<file path="src/rtl/dec_sync_ctrl_pkg.sv">
// dec_sync_ctrl_pkg: shared state encoding and constants for the 8b/10b decoder sync controller
package dec_sync_ctrl_pkg;

    typedef enum logic [2:0] {
        ST_LOS   = 3'd0,
        ST_CDET  = 3'd1,
        ST_SYNC1 = 3'd2,
        ST_SYNC2 = 3'd3,
        ST_SYNC3 = 3'd4,
        ST_SYNC4 = 3'd5
    } sync_state_e;

    localparam logic [7:0] K28_5         = 8'hBC;
    localparam int         COMMA_CNT_DEF = 3;
    localparam int         GOOD_RUN_DEF  = 4;

endpackage

</file>
<file path="src/rtl/dec_err_cnt.sv">
// dec_err_cnt: 8-bit saturating event counter with a clear that beats increment
module dec_err_cnt (
    input  logic       clk,
    input  logic       reset_n,
    input  logic       clr,
    input  logic       inc,
    output logic [7:0] cnt
);

    logic [7:0] cnt_q;
    logic [7:0] cnt_d;

    // next count: clear wins, otherwise count up and stick at 8'hFF
    always_comb begin
        cnt_d = clr ? 8'h00 : ((inc && cnt_q != 8'hFF) ? cnt_q + 8'd1 : cnt_q);
    end

    // count register
    always_ff @(posedge clk or negedge reset_n) begin
        if (!reset_n) cnt_q <= 8'h00;
        else          cnt_q <= cnt_d;
    end

    assign cnt = cnt_q;

endmodule

</file>
<file path="src/rtl/dec_sync_ctrl.sv">
// dec_sync_ctrl: comma-based word sync state machine and decoder control / receive data path
module dec_sync_ctrl
    import dec_sync_ctrl_pkg::*;
#(
    parameter int COMMA_CNT = COMMA_CNT_DEF,
    parameter int GOOD_RUN  = GOOD_RUN_DEF
) (
    input  logic       clk,
    input  logic       reset_n,
    input  logic       cfg_enable,
    input  logic       cfg_idle_del,
    input  logic       cnt_clr,
    input  logic       dec_valid,
    input  logic [7:0] dec_dataout,
    input  logic       dec_kout,
    input  logic       dec_kerr,
    input  logic       dec_rderr,
    output logic       dec_ena,
    output logic       dec_idle_del,
    output logic       dec_rdforce,
    output logic       dec_rdin,
    output logic       sync_status,
    output logic [2:0] sync_state,
    output logic [7:0] rx_data,
    output logic       rx_k,
    output logic       rx_valid,
    output logic [7:0] err_cnt
);

    sync_state_e state_q, state_d;
    logic [7:0]  comma_q, comma_d;
    logic [7:0]  good_q, good_d;
    logic        ena_q, ena_d;
    logic        idle_q, idle_d;
    logic        rdforce_q, rdforce_d;
    logic [7:0]  rx_data_q, rx_data_d;
    logic        rx_k_q, rx_k_d;
    logic        rx_valid_q, rx_valid_d;
    logic        is_err;
    logic        is_comma;

    // error outranks comma; neither exists without dec_valid
    assign is_err      = dec_valid && (dec_kerr || dec_rderr);
    assign is_comma    = dec_valid && !is_err && dec_kout && (dec_dataout == K28_5);
    assign sync_status = state_q inside {ST_SYNC1, ST_SYNC2, ST_SYNC3, ST_SYNC4};

    // sync state machine: acquire on COMMA_CNT commas, decay one level per error, recover on GOOD_RUN good words
    always_comb begin
        state_d = state_q;
        comma_d = comma_q;
        good_d  = good_q;
        if (!cfg_enable) begin
            state_d = ST_LOS;
            comma_d = 8'd0;
            good_d  = 8'd0;
        end else if (dec_valid) begin
            case (state_q)
                ST_LOS: begin
                    if (is_comma) begin
                        state_d = ST_CDET;
                        comma_d = 8'd1;
                    end
                end
                ST_CDET: begin
                    if (is_err) begin
                        state_d = ST_LOS;
                        comma_d = 8'd0;
                    end else if (is_comma) begin
                        comma_d = comma_q + 8'd1;
                        if (comma_d >= 8'(COMMA_CNT)) begin
                            state_d = ST_SYNC1;
                            comma_d = 8'd0;
                            good_d  = 8'd0;
                        end
                    end
                end
                ST_SYNC1: begin
                    if (is_err) begin
                        state_d = ST_SYNC2;
                        good_d  = 8'd0;
                    end
                end
                ST_SYNC2, ST_SYNC3, ST_SYNC4: begin
                    if (is_err) begin
                        state_d = (state_q == ST_SYNC4) ? ST_LOS : sync_state_e'(state_q + 3'd1);
                        good_d  = 8'd0;
                    end else begin
                        good_d = good_q + 8'd1;
                        if (good_d >= 8'(GOOD_RUN)) begin
                            state_d = sync_state_e'(state_q - 3'd1);
                            good_d  = 8'd0;
                        end
                    end
                end
                default: begin
                    state_d = ST_LOS;
                    comma_d = 8'd0;
                    good_d  = 8'd0;
                end
            endcase
        end
    end

    // decoder control and receive data path, all one cycle behind their inputs
    always_comb begin
        ena_d      = cfg_enable;
        idle_d     = cfg_idle_del && sync_status;
        rdforce_d  = (state_d == ST_LOS);
        rx_data_d  = dec_valid ? dec_dataout : rx_data_q;
        rx_k_d     = dec_valid ? dec_kout : rx_k_q;
        rx_valid_d = dec_valid && sync_status && !is_err;
    end

    // state and output registers; reset parks the link in LOS with disparity forced
    always_ff @(posedge clk or negedge reset_n) begin
        if (!reset_n) begin
            state_q    <= ST_LOS;
            comma_q    <= 8'd0;
            good_q     <= 8'd0;
            ena_q      <= 1'b0;
            idle_q     <= 1'b0;
            rdforce_q  <= 1'b1;
            rx_data_q  <= 8'h00;
            rx_k_q     <= 1'b0;
            rx_valid_q <= 1'b0;
        end else begin
            state_q    <= state_d;
            comma_q    <= comma_d;
            good_q     <= good_d;
            ena_q      <= ena_d;
            idle_q     <= idle_d;
            rdforce_q  <= rdforce_d;
            rx_data_q  <= rx_data_d;
            rx_k_q     <= rx_k_d;
            rx_valid_q <= rx_valid_d;
        end
    end

    dec_err_cnt u_err_cnt (
        .clk     (clk),
        .reset_n (reset_n),
        .clr     (cnt_clr),
        .inc     (is_err && sync_status),
        .cnt     (err_cnt)
    );

    assign sync_state   = state_q;
    assign dec_ena      = ena_q;
    assign dec_idle_del = idle_q;
    assign dec_rdforce  = rdforce_q;
    assign dec_rdin     = 1'b0;
    assign rx_data      = rx_data_q;
    assign rx_k         = rx_k_q;
    assign rx_valid     = rx_valid_q;

endmodule
</file>
<file path="config.mk">
export PLATFORM = asap7
export DESIGN_NAME = dec_sync_ctrl
export DESIGN_NICKNAME = d
export VERILOG_FILES = /design/src/rtl/dec_sync_ctrl_pkg.sv /design/src/rtl/dec_err_cnt.sv /design/src/rtl/dec_sync_ctrl.sv
export SDC_FILE = /design/constraint.sdc
export NUM_CORES = 1
export LEC_CHECK = 0
export ABC_AREA = 1
export CAP_MARGIN = 20
export CORE_MARGIN = 3
export CORE_UTILIZATION = 50
export CORNER = WC
export DETAILED_ROUTE_END_ITERATION = 8
export DONT_BUFFER_PORTS = 1
export HOLD_SLACK_MARGIN = 5.0
export PLACE_DENSITY = 0.68
export SETUP_SLACK_MARGIN = 50.0
export SYNTH_ARGS = -nofsm -noshare
export SYNTH_HDL_FRONTEND = slang
export SYNTH_SLANG_ARGS = --single-unit
</file>
<file path="constraint.sdc">
# times in ps, capacitances in fF
create_clock -name clk -period 880 [get_ports clk]
set_input_delay 44 -clock clk [delete_from_list [all_inputs] [get_ports clk]]
set_output_delay 44 -clock clk [all_outputs]
set_load 10 [all_outputs]
</file>
==> results_tabular.tex, run 1 <==
\begin{tabular}{lr}
\hline
Metric & Value \\
\hline
\multicolumn{2}{l}{\textbf{Run status}} \\
\quad Run status & completed \\
\multicolumn{2}{l}{\textbf{Critical path}} \\
\quad Arrival time of data at the critical path endpoint & roughly 540 ps \\
\quad R2R Path End & good\_q[0] \\
\quad Setup crit end kind & flip-flop \\
\quad Category of the most critical setup path & reg2reg \\
\quad CP max FO & 8 \\
\quad Cell count of the worst reg-to-reg path & 8 \\
\quad Setup slack, reg-to-reg & just under 400 ps \\
\quad Required time at the endpoint of the critical path & $\sim$920 ps \\
\quad Startpoint class of the critical path & flip-flop \\
\quad Crit Reg-Reg Startpoint & sync\_state[0] \\
\multicolumn{2}{l}{\textbf{Layout}} \\
\quad Post-route insts no fill & about 320 \\
\quad Share of cells above drive strength 1 & a little under a fifth \\
\quad Final design utilization & between 60\% and 70\% \\
\quad Synth-to-layout area growth & 17.2\% \\
\quad Antenna diode count & 0 \\
\quad Post-layout nets & about 280 \\
\multicolumn{2}{l}{\textbf{Drt}} \\
\quad Count of routing violations after the opening detailed-route iteration & just under 90 \\
\quad DR WL/cell & about 1.8 um \\
\quad Routed wire length on M3 & between 200 and 250 um \\
\quad Amount of wire on M4 after detailed routing & about 74 um \\
\quad Count of TritonRoute iterations in the first routing pass & 2 \\
\quad Total number of vias & about 1,800 \\
\quad Post-Route WL & between 500 and 600 um \\
\quad Wire length the detailed router placed on M2 & 197 um \\
\quad Vias per cell & between 5 and 6 \\
\quad Number of nets with antenna violations after routing & 0 \\
\quad Number of remaining DRC errors & 0 \\
\multicolumn{2}{l}{\textbf{Clocking}} \\
\quad TritonCTS clock tree & done \\
\quad Maximum root-to-sink buffer count & 2 \\
\quad Skew-Pair Late Insertion Delay & between 70 and 80 ps \\
\quad Clock slew at the register clock pins of the worst setup and hold paths & 67 ps \\
\quad Clock buffer count from CTS & 3 \\
\quad CTS root buffer & BUFx2\_ASAP7\_75t\_R \\
\quad CTS sink count & 28 \\
\quad Number of setup buffers added after CTS & 0 \\
\quad H-tree Lvls & 1 \\
\multicolumn{2}{l}{\textbf{Global routing}} \\
\quad Total GRT Usage & between 3 and 4\% \\
\quad Vias in the first global route & 1,739 \\
\quad Largest net degree at the start of global routing & 29 \\
\quad Global-route congestion overflow total & 0 \\
\quad Global-route wire length before repair & $\sim$900 um \\
\multicolumn{2}{l}{\textbf{Power and ir drop}} \\
\quad Seq pwr share & a little over two fifths \\
\quad Sw power & between 20 and 25 uW \\
\quad Switching Share & between 40 and 50\% \\
\quad Int Power & just under 30 uW \\
\quad Clock group share of total power & roughly 21\% \\
\quad Maximum ir drop on the vdd rail & 0.000500 V \\
\quad P\_leak & 275 nW \\
\quad Ratio of total power to cell area & between 1500 and 2000 nW/um2 \\
\quad Combinational share of power & 35.4\% \\
\multicolumn{2}{l}{\textbf{Synthesis}} \\
\quad Top post-synthesis cells by area & DFFASRHQNx1\_ASAP7\_75t\_R, NOR2x1\_ASAP7\_75t\_R, OAI21x1\_ASAP7\_75t\_R \\
\quad Portion of the post-synthesis area used by sequential elements & about two fifths \\
\quad Yosys reg bits & 28 \\
\quad Yosys warnings & 1 \\
\quad Most frequent cell after synthesis & INVx1\_ASAP7\_75t\_R \\
\quad XOR/XNOR Fraction of Synth Area & 1.20\% \\
\quad Number of instances in the synthesized netlist & 210 \\
\quad Share of Yosys cell area claimed by the top area cell type & between 30\% and 40\% \\
\quad Cell taking the most area after synthesis & DFFASRHQNx1\_ASAP7\_75t\_R \\
\quad Post-synthesis share of cell area spent on and, or, nand and nor gates & 26.5\% \\
\quad Number of unique standard cell types used by synthesis & 27 \\
\quad Adder-cell share of the synthesized area & 0\% \\
\quad Share of synthesized registers carrying an async set or reset & 100\% \\
\quad Netlist area before placement & 26.7 um2 \\
\quad Post-synth top cells & INVx1\_ASAP7\_75t\_R, NOR2x1\_ASAP7\_75t\_R, DFFASRHQNx1\_ASAP7\_75t\_R \\
\quad Area fraction in compound gates after synthesis & between 20\% and 30\% \\
\quad Syn\_area\_per\_cell & around 0.13 um2 \\
\quad Largest family of logic cells by synthesized area & simple AND/OR/NAND/NOR gates \\
\quad Top\_reg\_cell synth & DFFASRHQNx1\_ASAP7\_75t\_R \\
\multicolumn{2}{l}{\textbf{STA}} \\
\quad Sum Neg Setup Slack & 0 ps \\
\quad Tightest Pin Transition & 230 ps \\
\quad Share of the cycle needed by the critical path after routing & 56.2\% \\
\quad Hold violation total from the final report & 0 \\
\quad Setup repair after global routing missed its margin & false \\
\quad Post-route minimum period & 494 ps \\
\quad Post-route clock skew & between 8 and 9 ps \\
\quad Number of endpoints failing setup at the final stage & 0 \\
\quad Number of pins with negative max-slew slack in the final report & 0 \\
\quad Slew headroom & $\sim$28\% \\
\quad Maximum operating frequency & a little over 2 GHz \\
\multicolumn{2}{l}{\textbf{Floorplanning}} \\
\quad Initial standard-cell utilization of the core & between 50\% and 60\% \\
\quad FP Rows & 26 \\
\quad CORE AREA & between 50 and 60 um2 \\
\quad Height of the die & 13.3 um \\
\quad Die area & around 180 um2 \\
\quad Chip width & between 10 and 15 um \\
\quad Num ports & 43 \\
\multicolumn{2}{l}{\textbf{Min path}} \\
\quad Hold Crit Class & in2async \\
\multicolumn{2}{l}{\textbf{Placed design}} \\
\quad Final estimated routing congestion in global placement & approximately 0.53 \\
\quad Number of placed cells counting well taps & $\sim$280 \\
\quad Half-perimeter wire length of the detailed placement result & $\sim$450 um \\
\quad Port-buffer cells & 0 \\
\multicolumn{2}{l}{\textbf{Job}} \\
\quad Max-cap viol count & 0 \\
\hline
\end{tabular}
==> worst max-delay path by stage <==
stage / start / to / depth (start not counted)
finish: sync_state[0] / good_q[0] / 8
detailed placement: sync_state[1] / u_err_cnt.cnt[6] / 7
global route: sync_state[0] / good_q[1] / 8
CTS: sync_state[1] / good_q[0] / 8
floorplan: sync_state[2] / comma_q[0] / 7
global placement: sync_state[1] / dec_rdforce / 8
==> kinds of logic (layout without fill, tap and decap cells) <==
logic type,Yosys count,after routing
simple gates,72,72
compound gates,53,53
buf+inv,53,81
flops,28,28
other cells,2,29
xor+xnor,2,2
==> per-stage QoR <==
stage	worst slack, ps	hold slack, ps	power [mW]	area, um2
after detailed placement	390	6.56	0.0382	28.8
after global placement	387	6.67	0.0382	28.8
after floorplan	444	1.16	0.0378	27.8
final	386	11.3	0.0513	31.2
after CTS	382	9.47	0.0517	31.2
after global routing	358	7.18	0.0537	31.2
==> layer usage <==
metal / vias up / share of wire, % / track usage [%]
M1: 725 / - / -
M2: 962 / 35 / 8.04
M3: 103 / 42 / 6.73
M4: 33 / 13 / 2.26
M5: 0 / 8.8 / 2.21
M6: 0 / 0 / 0
M7: - / 0 / 0
==> layout by cell type (no fill, tap or decap), drive strengths merged <==
cell type / synthesis / final
INV: 47 / 47
AND3: 2 / 2
AOI21: 16 / 16
AND2: 5 / 5
BUF: 6 / 34
XOR2: 2 / 2
OAI21: 18 / 18
OR3: 4 / 4
AO21: 15 / 15
TIELO: 1 / 1
OA21: 1 / 1
OA22: 1 / 1
TIEHI: 1 / 28
NAND3: 3 / 3
AOI22: 1 / 1
NAND2: 15 / 15
NOR3: 5 / 5
NOR2: 37 / 37
OAI22: 1 / 1
OR2: 1 / 1
DFFASRHQN: 28 / 28
==> what timing repair did <==
| item | 4_1_cts | 5_1_grt |
|---|---|---|
| hold buffers | 30 | 1 |
| gates resized for setup | 0 | 0 |
| endpoints found under the hold margin | 53 | 1 |
==> critical path, stage by stage, from the launching register on <==
cell and delay, ps:
DFFASRHQNx1_ASAP7_75t_R 151, INVx2_ASAP7_75t_R 83, NOR2x1_ASAP7_75t_R 44, INVx1_ASAP7_75t_R 44
AO21x1_ASAP7_75t_R 40, OAI21x1_ASAP7_75t_R 20, AOI21x1_ASAP7_75t_R 40, NAND2x1_ASAP7_75t_R 25
OAI21x1_ASAP7_75t_R 14
==> registers in the layout, summed over array words and instances, names as in the netlist <==
signal         cells
u_err_cnt.cnt      8
rx_data            8
dec_ena            1
dec_idle_del       1
sync_state         3
dec_rdforce        1
comma_q            2
good_q             2
rx_k               1
rx_valid           1
==> area by class of cell <==
type,count,area (um2)
Fill cell,292,19.6
Multi-Input combinational cell,127,13.2
Sequential cell,28,10.6
Timing Repair Buffer,31,2.26
Inverter,47,2.16
Tap cell,52,1.52
Tie cell,29,1.27
Clock buffer,3,0.219
==> power groups by stage <==
stage,Combinational (mW),Sequential [mW],Clock [mW]
floorplan,0.0150,0.0228,0
global placement,0.0150,0.0232,0
detailed placement,0.0150,0.0232,0
CTS,0.0182,0.0226,0.0109
global route,0.0191,0.0227,0.0119
finish,0.0182,0.0225,0.0106
No activity file was read; power rests on OpenSTA's default activity.
==> run 2: changes to the inputs <==
- PLACE_DENSITY: 0.68 -> 0.7
- clock period: 880 -> 450 ps (I/O delays scaled with it)
==> run 2 against run 1 <==
Net effect: global-route usage grew 0.27 points; first-iteration DRC count shrank 59%; sequential share of layout area shrank 4.3 points; maximum frequency grew 21%; combinational power grew 130%; critical endpoint is now u_err_cnt.cnt[4].
==> results_tabular.tex, run 2 (same netlist as run 1, synthesis figures left out) <==
\begin{tabular}{lr}
\hline
Metric & Value \\
\hline
\multicolumn{2}{l}{\textbf{STA}} \\
\quad Setup repair after global routing missed its margin & true (was false) \\
\quad Maximum operating frequency & 2.45 GHz (was 2.02 GHz) \\
\quad Number of pins with negative max-slew slack in the final report & 0 (unchanged) \\
\quad Fin Hold WS & 7.86 ps (was 11.3 ps) \\
\quad Post-route setup slack & 41.5 ps (was 386 ps) \\
\quad Number of endpoints failing setup at the final stage & 0 (unchanged) \\
\quad Post-route clock skew & 8.95 ps (was 8.70 ps) \\
\quad Share of the cycle needed by the critical path after routing & 90.8\% (was 56.2\%) \\
\quad Hold violation total from the final report & 0 (unchanged) \\
\quad Tightest Pin Transition & 180 ps (was 230 ps) \\
\quad Slew headroom & 43.6\% (was 28.3\%) \\
\quad Post-route minimum period & 408 ps (was 494 ps) \\
\quad Sum Neg Setup Slack & 0 ps (unchanged) \\
\multicolumn{2}{l}{\textbf{Critical path}} \\
\quad Required time at the endpoint of the critical path & 509 ps (was 923 ps) \\
\quad CP max FO & 4 (was 8) \\
\quad Arrival time of data at the critical path endpoint & 468 ps (was 537 ps) \\
\quad Category of the most critical setup path & reg2reg (unchanged) \\
\quad Setup crit end kind & flip-flop (unchanged) \\
\quad Startpoint class of the critical path & flip-flop (unchanged) \\
\multicolumn{2}{l}{\textbf{Clocking}} \\
\quad CTS sink count & 28 (unchanged) \\
\quad Clock slew at the register clock pins of the worst setup and hold paths & 73 ps (was 67 ps) \\
\quad Skew-Pair Late Insertion Delay & 77 ps (was 74 ps) \\
\quad H-tree Lvls & 1 (unchanged) \\
\quad Clock buffer count from CTS & 3 (unchanged) \\
\quad Maximum root-to-sink buffer count & 2 (unchanged) \\
\quad CTS root buffer & BUFx2\_ASAP7\_75t\_R (unchanged) \\
\quad TritonCTS clock tree & done (unchanged) \\
\multicolumn{2}{l}{\textbf{Global routing}} \\
\quad Largest net degree at the start of global routing & 28 (was 29) \\
\quad Global-route congestion overflow total & 0 (unchanged) \\
\quad Total GRT Usage & 4.16\% (was 3.89\%) \\
\quad Global-route wire length before repair & 971 um (was 889 um) \\
\quad Vias in the first global route & 1,949 (was 1,739) \\
\multicolumn{2}{l}{\textbf{Placed design}} \\
\quad Final estimated routing congestion in global placement & 0.531 (was 0.533) \\
\quad Port-buffer cells & 0 (unchanged) \\
\quad Half-perimeter wire length of the detailed placement result & 456 um (was 446 um) \\
\quad Worst Setup Slack post-DPL & 22.4 ps (was 390 ps) \\
\quad Number of placed cells counting well taps & 298 (was 283) \\
\multicolumn{2}{l}{\textbf{Layout}} \\
\quad Antenna diode count & 0 (unchanged) \\
\quad Area taken by flip-flops and latches & 10.6 um2 (unchanged) \\
\quad Share of cells above drive strength 1 & 34.8\% (was 18.9\%) \\
\quad Synth-to-layout area growth & 34.3\% (was 17.2\%) \\
\quad Leading cell types in the layout, fill and taps excluded & BUFx2\_ASAP7\_75t\_R, INVx1\_ASAP7\_75t\_R, NOR2x1\_ASAP7\_75t\_R (was INVx1\_ASAP7\_75t\_R, NOR2x1\_ASAP7\_75t\_R, BUFx2\_ASAP7\_75t\_R) \\
\quad Multi-input combinational cell area & 13.3 um2 (was 13.2 um2) \\
\quad Post-layout nets & 340 (was 284) \\
\quad Number of fill cells & 271 (was 292) \\
\quad Leading cell type in the layout, fill and taps excluded & BUFx2\_ASAP7\_75t\_R (was INVx1\_ASAP7\_75t\_R) \\
\quad Post-route insts no fill & 374 (was 317) \\
\multicolumn{2}{l}{\textbf{Power and ir drop}} \\
\quad Clock group share of total power & 21.2\% (was 20.7\%) \\
\quad Switching Share & 42.4\% (was 42.5\%) \\
\quad Combinational share of power & 38.7\% (was 35.4\%) \\
\quad Sw power & 46.3 uW (was 21.8 uW) \\
\quad Ratio of total power to cell area & 3050 nW/um2 (was 1640 nW/um2) \\
\quad Total power & 109 uW (was 51.3 uW) \\
\quad Seq pwr share & 40.1\% (was 43.9\%) \\
\quad Maximum ir drop on the vdd rail & 0.00104 V (was 0.000500 V) \\
\quad Int Power & 62.6 uW (was 29.2 uW) \\
\quad P\_leak & 371 nW (was 275 nW) \\
\multicolumn{2}{l}{\textbf{Floorplanning}} \\
\quad Die area & 177 um2 (unchanged) \\
\quad Chip width & 13.3 um (unchanged) \\
\quad CORE AREA & 50.8 um2 (unchanged) \\
\quad FP Rows & 26 (unchanged) \\
\quad Num ports & 43 (unchanged) \\
\quad Initial standard-cell utilization of the core & 52.5\% (unchanged) \\
\quad Height of the die & 13.3 um (unchanged) \\
\multicolumn{2}{l}{\textbf{Drt}} \\
\quad Post-Route WL & 623 um (was 559 um) \\
\quad DR WL/cell & 1.67 um (was 1.76 um) \\
\quad Vias per cell & 5.59 (was 5.75) \\
\quad Count of routing violations after the opening detailed-route iteration & 36 (was 87) \\
\quad Number of remaining DRC errors & 0 (unchanged) \\
\quad Count of TritonRoute iterations in the first routing pass & 2 (unchanged) \\
\quad Number of nets with antenna violations after routing & 0 (unchanged) \\
\quad Total number of vias & 2,090 (was 1,823) \\
\multicolumn{2}{l}{\textbf{Min path}} \\
\quad Hold Crit Class & in2reg (was in2async) \\
\multicolumn{2}{l}{\textbf{Run status}} \\
\quad Run status & completed (unchanged) \\
\multicolumn{2}{l}{\textbf{Job}} \\
\quad Max-cap viol count & 0 (unchanged) \\
\hline
\end{tabular}
[run 2: final timing paths]
kind	start	end	slack (ps)	cells after the start
max reg2reg	sync_state[1]	u_err_cnt.cnt[4]	42	8
min reg2reg	comma_q[1]	comma_q[1]	92	1
max in group asynchronous	reset_n	good_q[0]	311	6
min in group asynchronous	reset_n	dec_rdforce	32	6
max	sync_state[1]	u_err_cnt.cnt[4]	42	8
min	cnt_clr	u_err_cnt.cnt[2]	8	5
[run 2: layer usage]
metal | up-vias | routed length (um) | part of all wire (%) | global-route usage [%]
M7 | - | 0 | 0 | 0
M3 | 136 | 285 | 46 | 7.84
M1 | 838 | - | - | -
M4 | 25 | 78 | 13 | 1.68
M6 | 0 | 0 | 0 | 0
M2 | 1091 | 215 | 35 | 8.90
M5 | 0 | 43 | 6.9 | 1.91
[run 2: power by group through the flow]
stage	clock (mW)	sequential (mW)	combinational (mW)
6_report	0.0232	0.0438	0.0423
5_1_grt	0.0252	0.0439	0.0444
4_1_cts	0.0237	0.0437	0.0392
3_5_place_dp	0	0.0450	0.0303
3_3_place_gp	0	0.0449	0.0303
2_1_floorplan	0	0.0445	0.0293
[run 2: layout make-up]
type / instances / share of cell area [%]
Tap cell: 52 / 4.23
Timing Repair Buffer: 87 / 18.2
Clock inverter: 1 / 0.204
Clock buffer: 3 / 0.611
Multi-Input combinational cell: 127 / 37.2
Tie cell: 29 / 3.54
Sequential cell: 28 / 29.6
Inverter: 47 / 6.31
[run 2: repair_timing]
action / CTS / global route
hold buffers: 46 / 8
setup endpoints to repair: 10 / 13
pin swaps: 4 / 5
gates resized for setup: 3 / 6
setup buffers: 8 / 10
hold endpoints to repair: 56 / 7
[run 2: per-stage QoR]
| step | cell area (um2) | utilization (%) |
|---|---|---|
| 6_report | 35.8 | 70.5 |
| 5_1_grt | 35.8 | 70.5 |
| 4_1_cts | 34.3 | 67.6 |
| 3_5_place_dp | 30.0 | 59.0 |
| 3_3_place_gp | 30.0 | 59.0 |
| 2_1_floorplan | 27.9 | - |
[run 2: critical path: stages, from the launching register on]
cell and delay [ps]:
DFFASRHQNx1_ASAP7_75t_R 134, BUFx3_ASAP7_75t_R 45, XOR2x2_ASAP7_75t_R 60, AND2x4_ASAP7_75t_R 34, INVx2_ASAP7_75t_R 11, AOI21x1_ASAP7_75t_R 27, BUFx3_ASAP7_75t_R 39, AOI21x1_ASAP7_75t_R 17
NOR2x1_ASAP7_75t_R 22
==> run 3: changes to the inputs <==
- BUFFER_PORTS_ARGS: unset -> -buffer_cell BUFx4_ASAP7_75t_R
- DONT_BUFFER_PORTS: 1 -> unset
- PLACE_DENSITY: 0.7 -> 0.75
- SKIP_LAST_GASP: unset -> 1
- clock period: 450 -> 380 ps (I/O delays scaled with it)
==> run 3 against run 2 <==
Net effect: cell count increased by 3.2%; the run now ends with setup timing unresolved; global-route usage about the same; sequential share of layout area down 2.4 points; non-clock buffer count is 13 higher.
==> results_tabular.tex, run 3 (same netlist as run 1, synthesis figures left out) <==
\begin{tabular}{lr}
\hline
Metric & Value \\
\hline
\multicolumn{2}{l}{\textbf{Layout}} \\
\quad Antenna diode count & 0 (unchanged) \\
\quad Number of fill cells & 278 (was 271) \\
\quad Post-layout nets & 353 (was 340) \\
\quad Leading cell type in the layout, fill and taps excluded & BUFx2\_ASAP7\_75t\_R (unchanged) \\
\quad Synth-to-layout area growth & 46.2\% (was 34.3\%) \\
\quad Leading cell types in the layout, fill and taps excluded & BUFx2\_ASAP7\_75t\_R, INVx1\_ASAP7\_75t\_R, BUFx4\_ASAP7\_75t\_R (was BUFx2\_ASAP7\_75t\_R, INVx1\_ASAP7\_75t\_R, NOR2x1\_ASAP7\_75t\_R) \\
\quad Share of cells above drive strength 1 & 39.2\% (was 34.8\%) \\
\multicolumn{2}{l}{\textbf{STA}} \\
\quad Setup repair after global routing missed its margin & true (unchanged) \\
\quad Hold violation total from the final report & 0 (unchanged) \\
\quad Slew headroom & 39.2\% (was 43.6\%) \\
\quad Tightest Pin Transition & 195 ps (was 180 ps) \\
\quad Post-route setup slack & -12.1 ps (was 41.5 ps) \\
\quad Post-route minimum period & 392 ps (was 408 ps) \\
\quad Share of the cycle needed by the critical path after routing & 103\% (was 90.8\%) \\
\quad Sum Neg Setup Slack & -29.8 ps (was 0 ps) \\
\quad Fin Hold WS & 8.96 ps (was 7.86 ps) \\
\quad Number of endpoints failing setup at the final stage & 4 (was 0) \\
\quad Maximum operating frequency & 2.55 GHz (was 2.45 GHz) \\
\quad Number of pins with negative max-slew slack in the final report & 0 (unchanged) \\
\quad Post-route clock skew & 8.51 ps (was 8.95 ps) \\
\multicolumn{2}{l}{\textbf{Drt}} \\
\quad Amount of wire on M4 after detailed routing & 57 um (was 78 um) \\
\quad Number of remaining DRC errors & 0 (unchanged) \\
\quad Wire length the detailed router placed on M2 & 219 um (was 215 um) \\
\quad Count of TritonRoute iterations in the first routing pass & 2 (unchanged) \\
\quad Vias per cell & 5.44 (was 5.59) \\
\quad DR WL/cell & 1.58 um (was 1.67 um) \\
\quad Post-Route WL & 609 um (was 623 um) \\
\quad Count of routing violations after the opening detailed-route iteration & 16 (was 36) \\
\quad Number of nets with antenna violations after routing & 0 (unchanged) \\
\quad Total number of vias & 2,099 (was 2,090) \\
\quad Routed wire length on M3 & 294 um (was 285 um) \\
\multicolumn{2}{l}{\textbf{Run status}} \\
\quad Violated checks & setup timing \\
\quad Run status & finished, violations left (was completed) \\
\multicolumn{2}{l}{\textbf{Clocking}} \\
\quad Clock slew at the register clock pins of the worst setup and hold paths & 69 ps (was 73 ps) \\
\quad TritonCTS clock tree & done (unchanged) \\
\quad Maximum root-to-sink buffer count & 2 (unchanged) \\
\quad H-tree Lvls & 1 (unchanged) \\
\quad Clock buffer count from CTS & 3 (unchanged) \\
\quad CTS sink count & 28 (unchanged) \\
\quad Skew-Pair Late Insertion Delay & 76 ps (was 77 ps) \\
\quad CTS root buffer & BUFx2\_ASAP7\_75t\_R (unchanged) \\
\multicolumn{2}{l}{\textbf{Global routing}} \\
\quad Global-route congestion overflow total & 0 (unchanged) \\
\quad Largest net degree at the start of global routing & 29 (was 28) \\
\quad Vias in the first global route & 1,959 (was 1,949) \\
\quad Global-route wire length before repair & 968 um (was 971 um) \\
\quad Total GRT Usage & 4.14\% (was 4.16\%) \\
\multicolumn{2}{l}{\textbf{Power and ir drop}} \\
\quad Ratio of total power to cell area & 3440 nW/um2 (was 3050 nW/um2) \\
\quad P\_leak & 483 nW (was 371 nW) \\
\quad Maximum ir drop on the vdd rail & 0.00116 V (was 0.00104 V) \\
\multicolumn{2}{l}{\textbf{Critical path}} \\
\quad Arrival time of data at the critical path endpoint & 438 ps (was 468 ps) \\
\quad CP max FO & 6 (was 4) \\
\quad Standard cell with the maximum stage delay on the critical path & DFFASRHQNx1\_ASAP7\_75t\_R (unchanged) \\
\quad Category of the most critical setup path & reg2reg (unchanged) \\
\quad Setup crit end kind & flip-flop (unchanged) \\
\quad Startpoint class of the critical path & flip-flop (unchanged) \\
\quad Stage delay of the slowest cell on the critical path & 127 ps (was 134 ps) \\
\quad Required time at the endpoint of the critical path & 426 ps (was 509 ps) \\
\quad Cell chain of the critical path & INVx3 -> OR3x1 -> OAI22x1 -> AOI22x1 -> BUFx3 -> OAI21x1 (was BUFx3 -> XOR2x2 -> AND2x4 -> INVx2 -> AOI21x1 -> BUFx3 -> AOI21x1 -> NOR2x1) \\
\multicolumn{2}{l}{\textbf{Floorplanning}} \\
\quad Num ports & 43 (unchanged) \\
\quad Die area & 177 um2 (unchanged) \\
\quad Initial standard-cell utilization of the core & 52.5\% (unchanged) \\
\quad Chip width & 13.3 um (unchanged) \\
\quad FP Rows & 26 (unchanged) \\
\quad CORE AREA & 50.8 um2 (unchanged) \\
\quad Height of the die & 13.3 um (unchanged) \\
\multicolumn{2}{l}{\textbf{Placed design}} \\
\quad Port-buffer cells & 41 (was 0) \\
\quad Half-perimeter wire length of the detailed placement result & 476 um (was 456 um) \\
\quad Final estimated routing congestion in global placement & 0.528 (was 0.531) \\
\multicolumn{2}{l}{\textbf{Job}} \\
\quad Max-cap viol count & 0 (unchanged) \\
\multicolumn{2}{l}{\textbf{Min path}} \\
\quad Hold Crit Class & in2reg (unchanged) \\
\hline
\end{tabular}
## run 3: changes by cell type in the layout (fill, tap and decap cells not counted), sizes merged
cell / change
INV: -1
BUF: +13
## run 3: final timing paths
path                               startpoint          endpoint  slack [ps]  depth (start not counted)
min in group asynchronous             reset_n  u_err_cnt.cnt[3]          19                          3
worst max register to register  sync_state[1]        comma_q[1]         -12                          6
max in group asynchronous             reset_n       dec_rdforce         265                          3
worst min register to register     comma_q[1]        comma_q[1]          94                          1
worst min-delay path                  cnt_clr  u_err_cnt.cnt[2]           9                          5
worst max-delay path            sync_state[1]        comma_q[1]         -12                          6
## run 3: critical path: cells and delay by family (launching register included)
family	cells	cell delay (ps)
flip-flops	1	127
AO/OA/AOI/OAI	3	82
buffers and inverters	2	79
AND/OR/NAND/NOR	1	72
## run 3: through the flow
stage / total power [mW] / setup WS, ps / cell area [um2] / util [%] / cells
finish: 0.134 / -12.1 / 39.0 / 76.8 / 386
global route: 0.139 / -22.8 / 39.0 / 76.8 / 386
CTS: 0.133 / -13.7 / 38.2 / 75.2 / 383
detailed placement: 0.102 / -6.19 / 34.7 / 68.3 / 343
global placement: 0.102 / 0.260 / 34.7 / 68.3 / 343
floorplan: 0.0873 / -52.1 / 27.9 / - / 237
## run 3: metal layers
layer  vias up  global-route usage (%)  share of wire [%]
M1         863                       -                  -
M2        1103                    8.75                 36
M3         104                    8.19                 48
M4          29                    1.24                9.4
M5           0                    1.91                6.1
M6           0                       0                  0
M7           -                       0                  0
## run 3: timing repair
item / in CTS / in global routing
setup buffers: 8 / 3
gates resized for setup: 25 / 11
gates cloned: 1 / 0
hold endpoints to repair: 50 / 0
pin swaps: 16 / 17
hold buffers: 28 / 0
setup endpoints to repair: 21 / 21
## run 3: final cells by class
cell class	count	area (um2)	share of cell area (%)
sequential	28	10.6	27.2
clock buffer	3	0.219	0.561
timing repair buffer	100	9.51	24.4
inverter	47	2.30	5.91
multi-input combinational	127	13.6	34.8
tap	52	1.52	3.89
tie	29	1.27	3.25
## run 3: power breakdown
group,internal [mW],switching [mW]
Sequential,0.0491,0.00259
Combinational,0.0230,0.0336
Clock,0.00644,0.0189
Total,0.0786,0.0551
